File: src/rtl/rram_pkg.sv
`default_nettype none
// ============================================================================
//  Module      : rram_pkg
//  Description : Shared types and constants for the RRAM ring-cell read
//                controller (FSM state encoding, counter default width,
//                synchronizer depth).
//  Revision    : 1.0  initial release
// ============================================================================
package rram_pkg;

    localparam int CNT_W_DEFAULT = 16;
    localparam int SYNC_STAGES   = 2;

    typedef enum logic [2:0] {
        IDLE      = 3'd0,
        DISCHARGE = 3'd1,
        POWER     = 3'd2,
        SYNC      = 3'd3,
        SAMP1     = 3'd4,
        SAMP2     = 3'd5,
        FINISH    = 3'd6
    } state_e;

endpackage
`default_nettype wire

File: src/rtl/rram_sync.sv
`default_nettype none
// ============================================================================
//  Module      : rram_sync
//  Description : WIDTH-bit multi-flop synchronizer bringing the asynchronous
//                ring outputs into the clk domain. Nothing but flops.
//  Revision    : 1.0  initial release
// ============================================================================
module rram_sync
    import rram_pkg::*;
#(
    parameter int WIDTH = 64
) (
    input  logic             clk,
    input  logic             rst_n,
    input  logic [WIDTH-1:0] async_i,
    output logic [WIDTH-1:0] sync_o
);

    logic [WIDTH-1:0] stage_q [SYNC_STAGES];

    // First stage captures the raw (possibly metastable) input
    always_ff @(posedge clk or negedge rst_n) begin
        if (!rst_n) begin
            stage_q[0] <= '0;
        end else begin
            stage_q[0] <= async_i;
        end
    end

    generate
        for (genvar s = 1; s < SYNC_STAGES; s++) begin : g_stage
            // Each further stage resolves metastability of the previous one
            always_ff @(posedge clk or negedge rst_n) begin
                if (!rst_n) begin
                    stage_q[s] <= '0;
                end else begin
                    stage_q[s] <= stage_q[s-1];
                end
            end
        end
    endgenerate

    assign sync_o = stage_q[SYNC_STAGES-1];

endmodule
`default_nettype wire

File: src/rtl/rram_ctrl.sv
`default_nettype none
// ============================================================================
//  Module      : rram_ctrl
//  Description : Power-up / read sequencer for an array of ring-oscillator
//                RRAM cells. Discharges the array, powers the masked cells,
//                flushes the synchronizer, takes two samples and reports the
//                first sample plus a per-cell "still oscillating" flag.
//  Revision    : 1.0  initial release
// ============================================================================
module rram_ctrl
    import rram_pkg::*;
#(
    parameter int CELLS = 64,
    parameter int CNT_W = CNT_W_DEFAULT
) (
    input  logic             clk,
    input  logic             rst_n,
    input  logic             start,
    input  logic [CNT_W-1:0] off_cycles,
    input  logic [CNT_W-1:0] on_cycles,
    input  logic [CELLS-1:0] cell_mask,
    output logic [CELLS-1:0] en,
    input  logic [CELLS-1:0] cell_out,
    output logic             busy,
    output logic             done,
    output logic [CELLS-1:0] data,
    output logic [CELLS-1:0] unstable
);

    state_e           state_q, state_d;
    logic [CNT_W-1:0] cnt_q, cnt_d;
    logic [CNT_W-1:0] on_q, on_d;
    logic [CELLS-1:0] mask_q, mask_d;
    logic [CELLS-1:0] samp1_q, samp1_d;
    logic [CELLS-1:0] unst_q, unst_d;
    logic [CELLS-1:0] data_q, data_d;
    logic [CELLS-1:0] unstable_q, unstable_d;
    logic [CELLS-1:0] en_q, en_d;
    logic             busy_q, busy_d;
    logic             done_q, done_d;
    logic [CELLS-1:0] sync_w;
    logic [CELLS-1:0] masked_w;

    rram_sync #(
        .WIDTH (CELLS)
    ) u_sync (
        .clk     (clk),
        .rst_n   (rst_n),
        .async_i (cell_out),
        .sync_o  (sync_w)
    );

    assign masked_w = sync_w & mask_q;

    // Next-state, counter and capture logic; en is derived from the next
    // state so the registered enable switches cleanly on state boundaries
    always_comb begin
        state_d    = state_q;
        cnt_d      = cnt_q;
        on_d       = on_q;
        mask_d     = mask_q;
        samp1_d    = samp1_q;
        unst_d     = unst_q;
        data_d     = data_q;
        unstable_d = unstable_q;
        busy_d     = busy_q;
        done_d     = 1'b0;
        en_d       = '0;

        case (state_q)
            IDLE: begin
                // A start landing on the done cycle belongs to the run that
                // just ended and is dropped
                if (start && !done_q) begin
                    state_d = DISCHARGE;
                    cnt_d   = off_cycles;
                    on_d    = on_cycles;
                    mask_d  = cell_mask;
                    busy_d  = 1'b1;
                end
            end
            DISCHARGE: begin
                if (cnt_q == '0) begin
                    state_d = POWER;
                    cnt_d   = on_q;
                end else begin
                    cnt_d = cnt_q - CNT_W'(1);
                end
            end
            POWER: begin
                if (cnt_q == '0) begin
                    state_d = SYNC;
                    cnt_d   = CNT_W'(SYNC_STAGES - 1);
                end else begin
                    cnt_d = cnt_q - CNT_W'(1);
                end
            end
            SYNC: begin
                if (cnt_q == '0) begin
                    state_d = SAMP1;
                end else begin
                    cnt_d = cnt_q - CNT_W'(1);
                end
            end
            SAMP1: begin
                samp1_d = masked_w;
                state_d = SAMP2;
            end
            SAMP2: begin
                unst_d  = samp1_q ^ masked_w;
                state_d = FINISH;
            end
            FINISH: begin
                data_d     = samp1_q;
                unstable_d = unst_q;
                done_d     = 1'b1;
                busy_d     = 1'b0;
                state_d    = IDLE;
            end
            default: begin
                state_d = IDLE;
                busy_d  = 1'b0;
            end
        endcase

        case (state_d)
            POWER, SYNC, SAMP1, SAMP2: en_d = mask_d;
            default:                   en_d = '0;
        endcase
    end

    // State and datapath registers; reset drops en immediately
    always_ff @(posedge clk or negedge rst_n) begin
        if (!rst_n) begin
            state_q    <= IDLE;
            cnt_q      <= '0;
            on_q       <= '0;
            mask_q     <= '0;
            samp1_q    <= '0;
            unst_q     <= '0;
            data_q     <= '0;
            unstable_q <= '0;
            en_q       <= '0;
            busy_q     <= 1'b0;
            done_q     <= 1'b0;
        end else begin
            state_q    <= state_d;
            cnt_q      <= cnt_d;
            on_q       <= on_d;
            mask_q     <= mask_d;
            samp1_q    <= samp1_d;
            unst_q     <= unst_d;
            data_q     <= data_d;
            unstable_q <= unstable_d;
            en_q       <= en_d;
            busy_q     <= busy_d;
            done_q     <= done_d;
        end
    end

    assign en       = en_q;
    assign busy     = busy_q;
    assign done     = done_q;
    assign data     = data_q;
    assign unstable = unstable_q;

endmodule
`default_nettype wire

File: config.mk
export PLATFORM = asap7
export DESIGN_NAME = rram_ctrl
export DESIGN_NICKNAME = d
export VERILOG_FILES = /design/src/rtl/rram_pkg.sv /design/src/rtl/rram_sync.sv /design/src/rtl/rram_ctrl.sv
export SDC_FILE = /design/constraint.sdc
export NUM_CORES = 1
export LEC_CHECK = 0
export CAP_MARGIN = 20
export CORE_ASPECT_RATIO = 1.4
export CORE_UTILIZATION = 57
export CORNER = BC
export CTS_CLUSTER_DIAMETER = 10
export DETAILED_ROUTE_END_ITERATION = 6
export DONT_BUFFER_PORTS = 1
export GPL_TIMING_DRIVEN = 0
export PLACE_DENSITY = 0.78
export SLEW_MARGIN = 0
export SYNTH_ARGS = -nofsm -noshare
export SYNTH_HDL_FRONTEND = slang
export SYNTH_HIERARCHICAL = 1
export SYNTH_MINIMUM_KEEP_SIZE = 0
export SYNTH_SLANG_ARGS = --single-unit
File: constraint.sdc
# times in ps, capacitances in fF
create_clock -name clk -period 210 [get_ports clk]
set_input_delay 21 -clock clk [delete_from_list [all_inputs] [get_ports clk]]
set_output_delay 21 -clock clk [all_outputs]
set_load 2 [all_outputs]
==> flow_metrics.env, run 1 <==
export IMPL_root_buffer="BUFx8"
export IMPL_cp_arrival_ps=303
export IMPL_crit_type="register to register"
export IMPL_die_width_um=22.7
export IMPL_setup_violations=161
export IMPL_grt_pass1_vias=21859
export IMPL_cap_violations=0
export IMPL_whs_endpoint="u_sync/stage_q[119]"
export IMPL_rsz0062_at_grt="true"
export IMPL_wl_m2_mm=2.47
export IMPL_setup_worst_path_start_class="register"
export IMPL_ys_async_sr_fraction=1.00
export IMPL_hold_path_depth=6
export IMPL_avgViaCountPerCell=6.88
export IMPL_period_needed_ps=244
export IMPL_yosysSeqAreaShare=0.611
export IMPL_relSlewSlack=0.0524
export IMPL_rows=106
export IMPL_finalClockSkew_ps=10.1
export IMPL_worst_slack_ps=-33.7
export IMPL_yosysTopAreaCell="DFFASRHQNx1"
export IMPL_route_top_layer_used="M7"
export IMPL_pin_count=357
export IMPL_io_buffers=0
export IMPL_synthCells=2112
export IMPL_m3_length_mm=5.17
export IMPL_dp_final_hpwl_mm=4.98
export IMPL_fillers=1943
export IMPL_hp_class="input port to register"
export IMPL_vdd_ir_drop_max_v=0.0112
export IMPL_drive_gt1_frac=0.500
export IMPL_dieArea_um2=700
export IMPL_layout_nets=3747
export IMPL_fin_hold_ws_ps=2.37
export IMPL_vias=26235
export IMPL_clock_sinks=549
export IMPL_ys_seq_elements=549
export IMPL_worst_setup_path_end_kind="register"
export IMPL_totalWireLength_mm=9.69
export IMPL_min_from="cell_out[55]"
export IMPL_worstPathCellList="AND4x1, BUFx6f, AND4x2, AO21x1, AO22x2, BUFx6f, BUFx12f, AND2x4"
export IMPL_place_inst=2874
export IMPL_num_antenna_cells=0
export IMPL_yosys_area_top_type_share=0.611
export IMPL_drv_slew=0
export IMPL_firstDrtPassIters=4
export IMPL_violations="setup timing"
export IMPL_drcViolationCount=0
export IMPL_fin_cells=3815
export IMPL_initial_core_util=0.578
export IMPL_leakagePower_uw=0.250
export IMPL_utilization=0.776
export IMPL_cp_max_fo=10
export IMPL_grt_ovfl_total=0
export IMPL_clock_path_buffers=3
export IMPL_rr_endpoint="en[30]"
export IMPL_worst_pin_slew_ps=303
export IMPL_final_common_cell="BUFx2"
export IMPL_crit_path_frequent_cell="BUFx6f"
export IMPL_htree_levels=1
export IMPL_grt_usage=0.138
export IMPL_synthDistinctLibCells=31
export IMPL_dominantRegCellSynth="DFFASRHQNx1"
export IMPL_clk_latency_ps=79
export IMPL_placed_cell_area_um2=375
export IMPL_cts_buffers=26
export IMPL_layout_worst_path_cycle_share=1.16
export IMPL_gp_congestion=0.575
export IMPL_slowest_stage="DFFASRHQNx1"
export IMPL_rrSetupSlack_ps=-34
export IMPL_area_delta_synth_final_pct=34.2
export IMPL_drtAntennaViolNets=0
export IMPL_required_ps=269
export IMPL_syn_area_per_cell_um2=0.161
export IMPL_hold_viol=0
export IMPL_max_freq_mhz=4100
export IMPL_powerDensity_nw_per_um2=12700
export IMPL_ys_warn_count=33
export IMPL_syn_cell_area_um2=340
export IMPL_rr_worst_depth=8
export IMPL_clkTransAtPathRegs_ps=17
export IMPL_slowest_delay_ps=47
export IMPL_grt_start_max_net_pins=183
export IMPL_die_h_um=30.9
export IMPL_grt_pass1_wl_mm=12.3
export IMPL_wl_per_cell_um=2.54
export IMPL_wl_m4_mm=1.48
export IMPL_layout_common_cells="BUFx2 (946), DFFASRHQNx1 (549), TIEHIx1 (549)"
export IMPL_r2r_start="cnt_q[5]"
export IMPL_status="finished, violations left"
export IMPL_first_iter_violations=745
export IMPL_design_area_um2=457
export IMPL_synth_top_cells_by_area="DFFASRHQNx1 (61%), OA21x2 (8.0%), NAND2x1 (5.0%)"
export IMPL_cts_tree="built"
export IMPL_core_area_um2=589
through the flow:
step | total power [µW] | setup WS, ps | setup TNS, ps
finish | 5820 | -33.7 | -2346
global route | 5920 | -33.5 | -2457
global placement | 2660 | -28.0 | -4507
floorplan | 2650 | -5.92 | -339
detailed placement | 2740 | -30.3 | -5061
CTS | 5630 | -20.6 | -1112
what timing repair did:
item | CTS | global route
cloned | 3 | 4
setup endpoints to repair | 371 | 214
hold endpoints to repair | 753 | 122
pin swaps | 6 | 5
gates resized for setup | 101 | 30
hold buffers | 590 | 262
setup buffers | 24 | 9
worst max path at each step:
stage,end,startpoint,depth (start not counted)
after floorplan,cnt_q[10],cnt_q[4],7
after global placement,en[7],cnt_q[4],8
after detailed placement,en[7],cnt_q[4],8
after CTS,en[15],cnt_q[4],8
after global routing,en[30],cnt_q[6],8
final,en[30],cnt_q[5],8
kinds of logic (layout without fill, tap and decap cells):
| kind of cell | count (synthesis) | in the layout | share of synthesized area |
|---|---|---|---|
| compound gates | 399 | 399 | 0.120 |
| xor+xnor | 76 | 76 | 0.0358 |
| buf+inv | 580 | 1524 | 0.101 |
| flops | 549 | 549 | 0.611 |
| other cells | 2 | 549 | 0.000257 |
| simple gates | 506 | 506 | 0.131 |
where the power goes:
group          total, µW  leakage (µW)  switching (µW)  internal (µW)
combinational        618         0.182             310            309
clock               2750        0.0105            1370           1370
sequential          2450        0.0573            40.7           2410
total               5820         0.250            1720           4090
critical path, delay by kind of cell (launching register included):
family          cells  cell delay [ps]
compound gates      2               40
simple gates        3               71
flops               1               47
buf+inv             3               55
per-layer routing:
metal	GRT usage	vias up
M4	0.0361	493
M2	0.288	14002
M1	-	8672
M7	0.00182	-
M6	0.0000902	8
M3	0.316	3052
M5	0.0331	8
cells in the mapped netlist (2+ instances only):
cell,count
AOI21x1,4
BUFx3,11
XNOR2x2,76
BUFx2,141
NAND2x2,2
OAI21x1,3
AO221x1,14
DFFASRHQNx1,549
AND4x1,4
OR2x2,63
NOR2x1,68
AND5x1,3
AND4x2,6
BUFx6f,4
INVx3,128
NAND2x1,196
INVx1,293
TIEHIx1,2
AND3x1,24
AO22x2,11
AO21x1,90
AO22x1,4
BUFx4f,3
OA21x2,267
OA211x2,3
AND2x2,136
OR3x1,3
layout make-up:
cell class / count / area (µm²) / share of cell area
inverter: 421 / 22.2 / 0.0485
multi-input combinational: 981 / 101 / 0.220
tap: 212 / 6.18 / 0.0135
clock inverter: 9 / 1.04 / 0.00227
buffer: 157 / 15.5 / 0.0340
clock buffer: 38 / 10.0 / 0.0220
sequential: 549 / 208 / 0.455
tie: 549 / 24.0 / 0.0526
timing repair buffer: 899 / 69.1 / 0.151
flip-flops by register name, indices dropped and copies added, names as in the netlist:
signal	flops
data	64
en	64
mask_q	64
samp1_q	64
u_sync/stage_q	64
u_sync/sync_o	64
unst_q	64
unstable	64
cnt_q	16
on_q	16
state_q	3
busy	1
done	1
No activity file was read; power rests on OpenSTA's default activity.
==> inputs of run 2 (changes only) <==
Settings changed: ABC_AREA set to 1.
==> flow_metrics.env, run 2 <==
export IMPL_status="finished, violations left"
export IMPL_violations="hold timing, slew limit, setup timing"
export IMPL_hold_viol=6
export IMPL_clk_latency_ps=82
export IMPL_firstDrtPassIters=4
export IMPL_drive_gt1_frac=0.384
export IMPL_m3_length_mm=5.21
export IMPL_fin_cells=3956
export IMPL_finalClockSkew_ps=14.3
export IMPL_num_antenna_cells=0
export IMPL_clock_sinks=549
export IMPL_startpoint="cnt_q[5]"
export IMPL_pwr_share_comb=0.349
export IMPL_r2r_start="cnt_q[5]"
export IMPL_grt_ovfl_total=0
export IMPL_grt_util_m2=0.287
export IMPL_internal_power_uw=6400
export IMPL_swShare=0.349
export IMPL_hp_class="input port to register"
export IMPL_crit_buf_inv=3
export IMPL_ys_seq_elements=549
export IMPL_drv_slew=56
export IMPL_worst_pin_slew_ps=387
export IMPL_cp_max_fo=5
export IMPL_layout_common_cells="BUFx2 (979), DFFASRHQNx1 (549), TIEHIx1 (549)"
export IMPL_htree_levels=1
export IMPL_min_from="off_cycles[14]"
export IMPL_area_delta_synth_final_pct=34.0
export IMPL_yosysSeqAreaShare=0.606
export IMPL_rsz0062_at_grt="true"
export IMPL_design_area_um2=460
export IMPL_die_h_um=31.0
export IMPL_synthCells=2220
export IMPL_synthDistinctLibCells=29
export IMPL_yosys_area_top_type_share=0.606
export IMPL_dominantRegCellSynth="DFFASRHQNx1"
export IMPL_tns_ps=-783
export IMPL_yosysTopAreaCell="DFFASRHQNx1"
export IMPL_rows=107
export IMPL_synth_top_cells_by_area="DFFASRHQNx1 (61%), AO21x1 (8.8%), NOR2x1 (5.6%)"
export IMPL_seq_power_share=0.370
export IMPL_fin_hold_ws_ps=-2.15
export IMPL_placed_cell_area_um2=375
export IMPL_drtAntennaViolNets=0
export IMPL_clockPowerShare=0.281
export IMPL_utilization=0.770
export IMPL_busiest_layer="M3"
export IMPL_yosysMostFrequentCell="DFFASRHQNx1"
export IMPL_wl_m2_mm=2.52
export IMPL_die_width_um=22.7
export IMPL_grt_usage=0.139
export IMPL_final_common_cell="BUFx2"
export IMPL_grt_start_max_net_pins=148
export IMPL_totalWireLength_mm=9.54
export IMPL_syn_cell_area_um2=343
export IMPL_m4_usage=0.0349
export IMPL_cp_arrival_ps=290
export IMPL_wl_per_cell_um=2.41
export IMPL_cts_tree="built"
export IMPL_wl_m4_mm=1.33
export IMPL_vias=26535
export IMPL_first_iter_violations=815
export IMPL_setup_worst_path_start_class="register"
export IMPL_grt_pass1_vias=22950
export IMPL_slowest_stage="DFFASRHQNx1"
export IMPL_crit_type="register to register"
export IMPL_ys_async_sr_fraction=1.00
export IMPL_root_buffer="BUFx8"
export IMPL_syn_area_per_cell_um2=0.155
export IMPL_cap_violations=0
export IMPL_period_needed_ps=233
export IMPL_setup_violations=78
export IMPL_clkTransAtPathRegs_ps=37
export IMPL_crit_family="simple AND/OR/NAND/NOR gates"
export IMPL_layout_nets=3888
export IMPL_ys_warn_count=33
export IMPL_synth_commonest_cells="DFFASRHQNx1 (549), INVx1 (347), AO21x1 (346)"
export IMPL_m3_usage=0.319
export IMPL_avgViaCountPerCell=6.71
export IMPL_io_buffers=0
export IMPL_core_area_um2=598
export IMPL_worstPathCellList="NAND2x2, NOR2x2, NAND2x2, NOR2x2, BUFx6f, NOR2x1, NOR2x1, INVx2, BUFx6f, AOI21x1, OAI21x1"
export IMPL_powerDensity_nw_per_um2=21400
export IMPL_clock_path_buffers=3
export IMPL_dp_final_hpwl_mm=5.11
export IMPL_initial_core_util=0.574
export IMPL_cts_buffers=26
export IMPL_drcViolationCount=0
export IMPL_max_freq_mhz=4290
export IMPL_worst_slack_ps=-23.2
export IMPL_worst_setup_path_end_kind="register"
export IMPL_relSlewSlack=-0.210
export IMPL_pin_count=357
export IMPL_vdd_ir_drop_max_v=0.0135
export IMPL_dieArea_um2=706
export IMPL_gp_congestion=0.580
export IMPL_slowest_delay_ps=58
export IMPL_required_ps=267
export IMPL_layout_worst_path_cycle_share=1.11
export IMPL_leakagePower_uw=0.225
export IMPL_grt_pass1_wl_mm=12.5
export IMPL_place_inst=2984
export IMPL_p_switching_uw=3440
[run 2: kinds of logic (layout without fill, tap and decap cells)]
kind of cell           count (synthesis)  count (layout)  share of synthesized area
buffers and inverters                645            1620                      0.109
flip-flops                           549             549                      0.606
AND/OR/NAND/NOR                      537             537                      0.139
AO/OA/AOI/OAI                        414             414                      0.111
XOR/XNOR                              73              73                     0.0341
other                                  2             549                   0.000255
[run 2: worst paths after layout]
| kind | end | cells after the start | slack (ps) |
|---|---|---|---|
| max in group asynchronous | u_sync/sync_o[42] | 7 | 46 |
| min in group asynchronous | en[22] | 6 | 7 |
| worst min-delay path | cnt_q[14] | 7 | -2 |
| worst max register to register | cnt_q[9] | 11 | -23 |
| worst max-delay path | cnt_q[9] | 11 | -23 |
| worst min register to register | u_sync/sync_o[13] | 1 | 30 |
[run 2: cell type report]
type,count,area (µm²)
buffer,167,16.2
timing repair buffer,930,71.1
multi-input combinational,1024,98.0
tap,214,6.24
fill,2073,137
tie,549,24.0
inverter,478,24.8
clock inverter,8,1.37
clock buffer,37,10.2
sequential,549,208
[run 2: layer usage]
layer,up-vias,part of all wire
M1,9049,-
M2,14223,0.26
M3,2874,0.55
M4,381,0.14
M5,4,0.049
M6,4,0.00031
M7,-,0.00063
[run 2: stage by stage]
step	power [µW]	setup slack, ps
2_1_floorplan	5650	-4.70
3_3_place_gp	5880	-47.8
3_5_place_dp	5980	-49.6
4_1_cts	9370	-3.17
5_1_grt	10000	-17.6
6_report	9840	-23.2
[run 2: worst register-to-register path: cells and delay by family, from the launching register on]
| kind | cells | stage delay, ps |
|---|---|---|
| and+or+nand+nor | 6 | 82 |
| DFF | 1 | 58 |
| buffers and inverters | 3 | 48 |
| AOI/OAI and AO/OA | 2 | 21 |
[run 2: timing repair]
action,CTS,global route
endpoints found under the setup margin,349,277
hold endpoints to repair,575,93
hold buffers,612,264
setup buffers,25,18
pin swaps,15,20
gates cloned,4,2
[run 2: power groups by stage]
stage | registers, µW | logic [µW] | clock network [µW]
4_1_cts | 3610 | 3010 | 2750
2_1_floorplan | 3660 | 1990 | 0
6_report | 3640 | 3440 | 2760
5_1_grt | 3650 | 3520 | 2850
3_3_place_gp | 3680 | 2200 | 0
3_5_place_dp | 3690 | 2300 | 0
==> inputs of run 3 (changes only) <==
==> constraint.sdc (replaced) <==
# times in ps, capacitances in fF
create_clock -name clk -period 210 [get_ports clk]
set_input_delay 42 -clock clk [delete_from_list [all_inputs] [get_ports clk]]
set_output_delay 42 -clock clk [all_outputs]
set_load 2 [all_outputs]
==> flow_metrics.env, run 3 (same netlist as run 2, synthesis figures left out) <==
export IMPL_max_freq_mhz=4430
export IMPL_cp_max_fo=5
export IMPL_clock_path_buffers=3
export IMPL_wl_m4_mm=1.13
export IMPL_setup_violations=44
export IMPL_wl_per_cell_um=2.31
export IMPL_place_inst=2984
export IMPL_clk_latency_ps=77
export IMPL_rrSetupSlack_ps=-16
export IMPL_drv_slew=20
export IMPL_slowest_delay_ps=53
export IMPL_violations="slew limit, setup timing"
export IMPL_avgViaCountPerCell=6.60
export IMPL_worst_slack_ps=-15.8
export IMPL_hp_class="input port to register"
export IMPL_cap_violations=0
export IMPL_finalClockSkew_ps=8.59
export IMPL_first_iter_violations=632
export IMPL_layout_common_cells="BUFx2 (719), DFFASRHQNx1 (549), TIEHIx1 (549)"
export IMPL_grt_start_max_net_pins=148
export IMPL_num_antenna_cells=0
export IMPL_grt_pass1_vias=22893
export IMPL_dp_final_hpwl_mm=5.11
export IMPL_setup_worst_path_start_class="register"
export IMPL_finalPower_uw=9640
export IMPL_wl_m2_mm=2.40
export IMPL_rows=107
export IMPL_multi_input_area_um2=98.4
export IMPL_dieArea_um2=706
export IMPL_final_common_cell="BUFx2"
export IMPL_drcViolationCount=0
export IMPL_cp_arrival_ps=283
export IMPL_status="finished, violations left"
export IMPL_layout_nets=3633
export IMPL_worst_setup_path_end_kind="register"
export IMPL_required_ps=267
export IMPL_totalWireLength_mm=8.54
export IMPL_hold_viol=0
export IMPL_powerDensity_nw_per_um2=21800
export IMPL_vdd_ir_drop_max_v=0.0144
export IMPL_vias=24413
export IMPL_rsz0062_at_grt="true"
export IMPL_area_delta_synth_final_pct=28.9
export IMPL_tns_ps=-275
export IMPL_slowest_stage="DFFASRHQNx1"
export IMPL_grt_ovfl_total=0
export IMPL_root_buffer="BUFx8"
export IMPL_gp_congestion=0.580
export IMPL_drtAntennaViolNets=0
export IMPL_pin_count=357
export IMPL_crit_type="register to register"
export IMPL_period_needed_ps=226
export IMPL_io_buffers=0
export IMPL_worstPathCellList="NAND2x2, NOR2x2, NAND2x2, NOR2x2, BUFx6f, NOR2x1, NOR2x1, INVx2, BUFx6f, AOI21x1, OAI21x1"
export IMPL_clock_sinks=549
export IMPL_leakagePower_uw=0.215
export IMPL_seq_area_um2=208
export IMPL_firstDrtPassIters=4
export IMPL_clkTransAtPathRegs_ps=17
export IMPL_fin_cells=3701
export IMPL_htree_levels=1
export IMPL_grt_usage=0.139
export IMPL_core_area_um2=598
export IMPL_m3_length_mm=4.67
export IMPL_grt_pass1_wl_mm=12.5
export IMPL_die_width_um=22.7
export IMPL_relSlewSlack=-0.0173
export IMPL_die_h_um=31.0
export IMPL_layout_worst_path_cycle_share=1.08
export IMPL_cts_buffers=26
export IMPL_worst_pin_slew_ps=326
export IMPL_cts_tree="built"
export IMPL_drive_gt1_frac=0.339
export IMPL_fillers=2369
export IMPL_initial_core_util=0.574
-- run 3: cell count changes in the layout (fill, tap and decap cells not counted), moves of 2 or more --
| cell | before | now |
|---|---|---|
| AND2x2 | 66 | 60 |
| AND2x4 | 2 | 8 |
| BUFx12f | 11 | 13 |
| BUFx2 | 979 | 719 |
| BUFx3 | 67 | 69 |
| BUFx4f | 8 | 13 |
| BUFx6f | 26 | 22 |
-- run 3: worst paths after layout --
kind,depth (start not counted),start,endpoint
max,11,cnt_q[5],cnt_q[9]
min in group asynchronous,4,rst_n,u_sync/stage_q[84]
min,4,cell_mask[24],mask_q[24]
min reg2reg,1,u_sync/stage_q[67],u_sync/sync_o[3]
max in group asynchronous,6,rst_n,samp1_q[50]
max reg2reg,11,cnt_q[5],cnt_q[9]
-- run 3: layer usage --
| metal | track usage | part of all wire | up-vias |
|---|---|---|---|
| M7 | 0 | 0 | - |
| M6 | 0 | 0.00035 | 0 |
| M5 | 0.0327 | 0.039 | 2 |
| M4 | 0.0340 | 0.13 | 275 |
| M3 | 0.320 | 0.55 | 2243 |
| M2 | 0.291 | 0.28 | 13354 |
| M1 | - | - | 8539 |
-- run 3: report_power, final --
part           total (µW)  switching [µW]  internal, µW
logic                3270            1720          1560
registers            3620             266          3360
clock network        2750            1340          1400
total                9640            3330          6320
-- run 3: cell type report --
cell class,count,share of cell area
Buffer,167,0.0366
Tie cell,549,0.0543
Tap cell,214,0.0141
Inverter,478,0.0560
Clock buffer,37,0.0231
Timing Repair Buffer,675,0.120
Clock inverter,8,0.00310
Sequential cell,549,0.471
Multi-Input combinational cell,1024,0.222
-- run 3: stage by stage --
stage                     utilization  setup slack, ps  hold slack [ps]  area, µm²
after floorplan                     -            -4.70             25.1        367
after global placement          0.625            -47.8             32.1        374
after detailed placement        0.627            -49.6             31.5        375
after CTS                       0.730            -3.17           0.0330        436
after global routing            0.740            -18.9           0.0186        442
final                           0.740            -15.8             3.94        442
-- run 3: timing repair --
action,CTS,global route
hold endpoints to repair,395,6
pin swaps,15,23
setup buffers,25,21
setup endpoints to repair,349,270
hold buffers,607,6
gates cloned,4,7
-- run 3: worst max-delay path: cells and delay by family (launching register included) --
family,cells,cell delay [ps]
compound gates,2,19
flops,1,53
buf+inv,3,48
simple gates,6,83
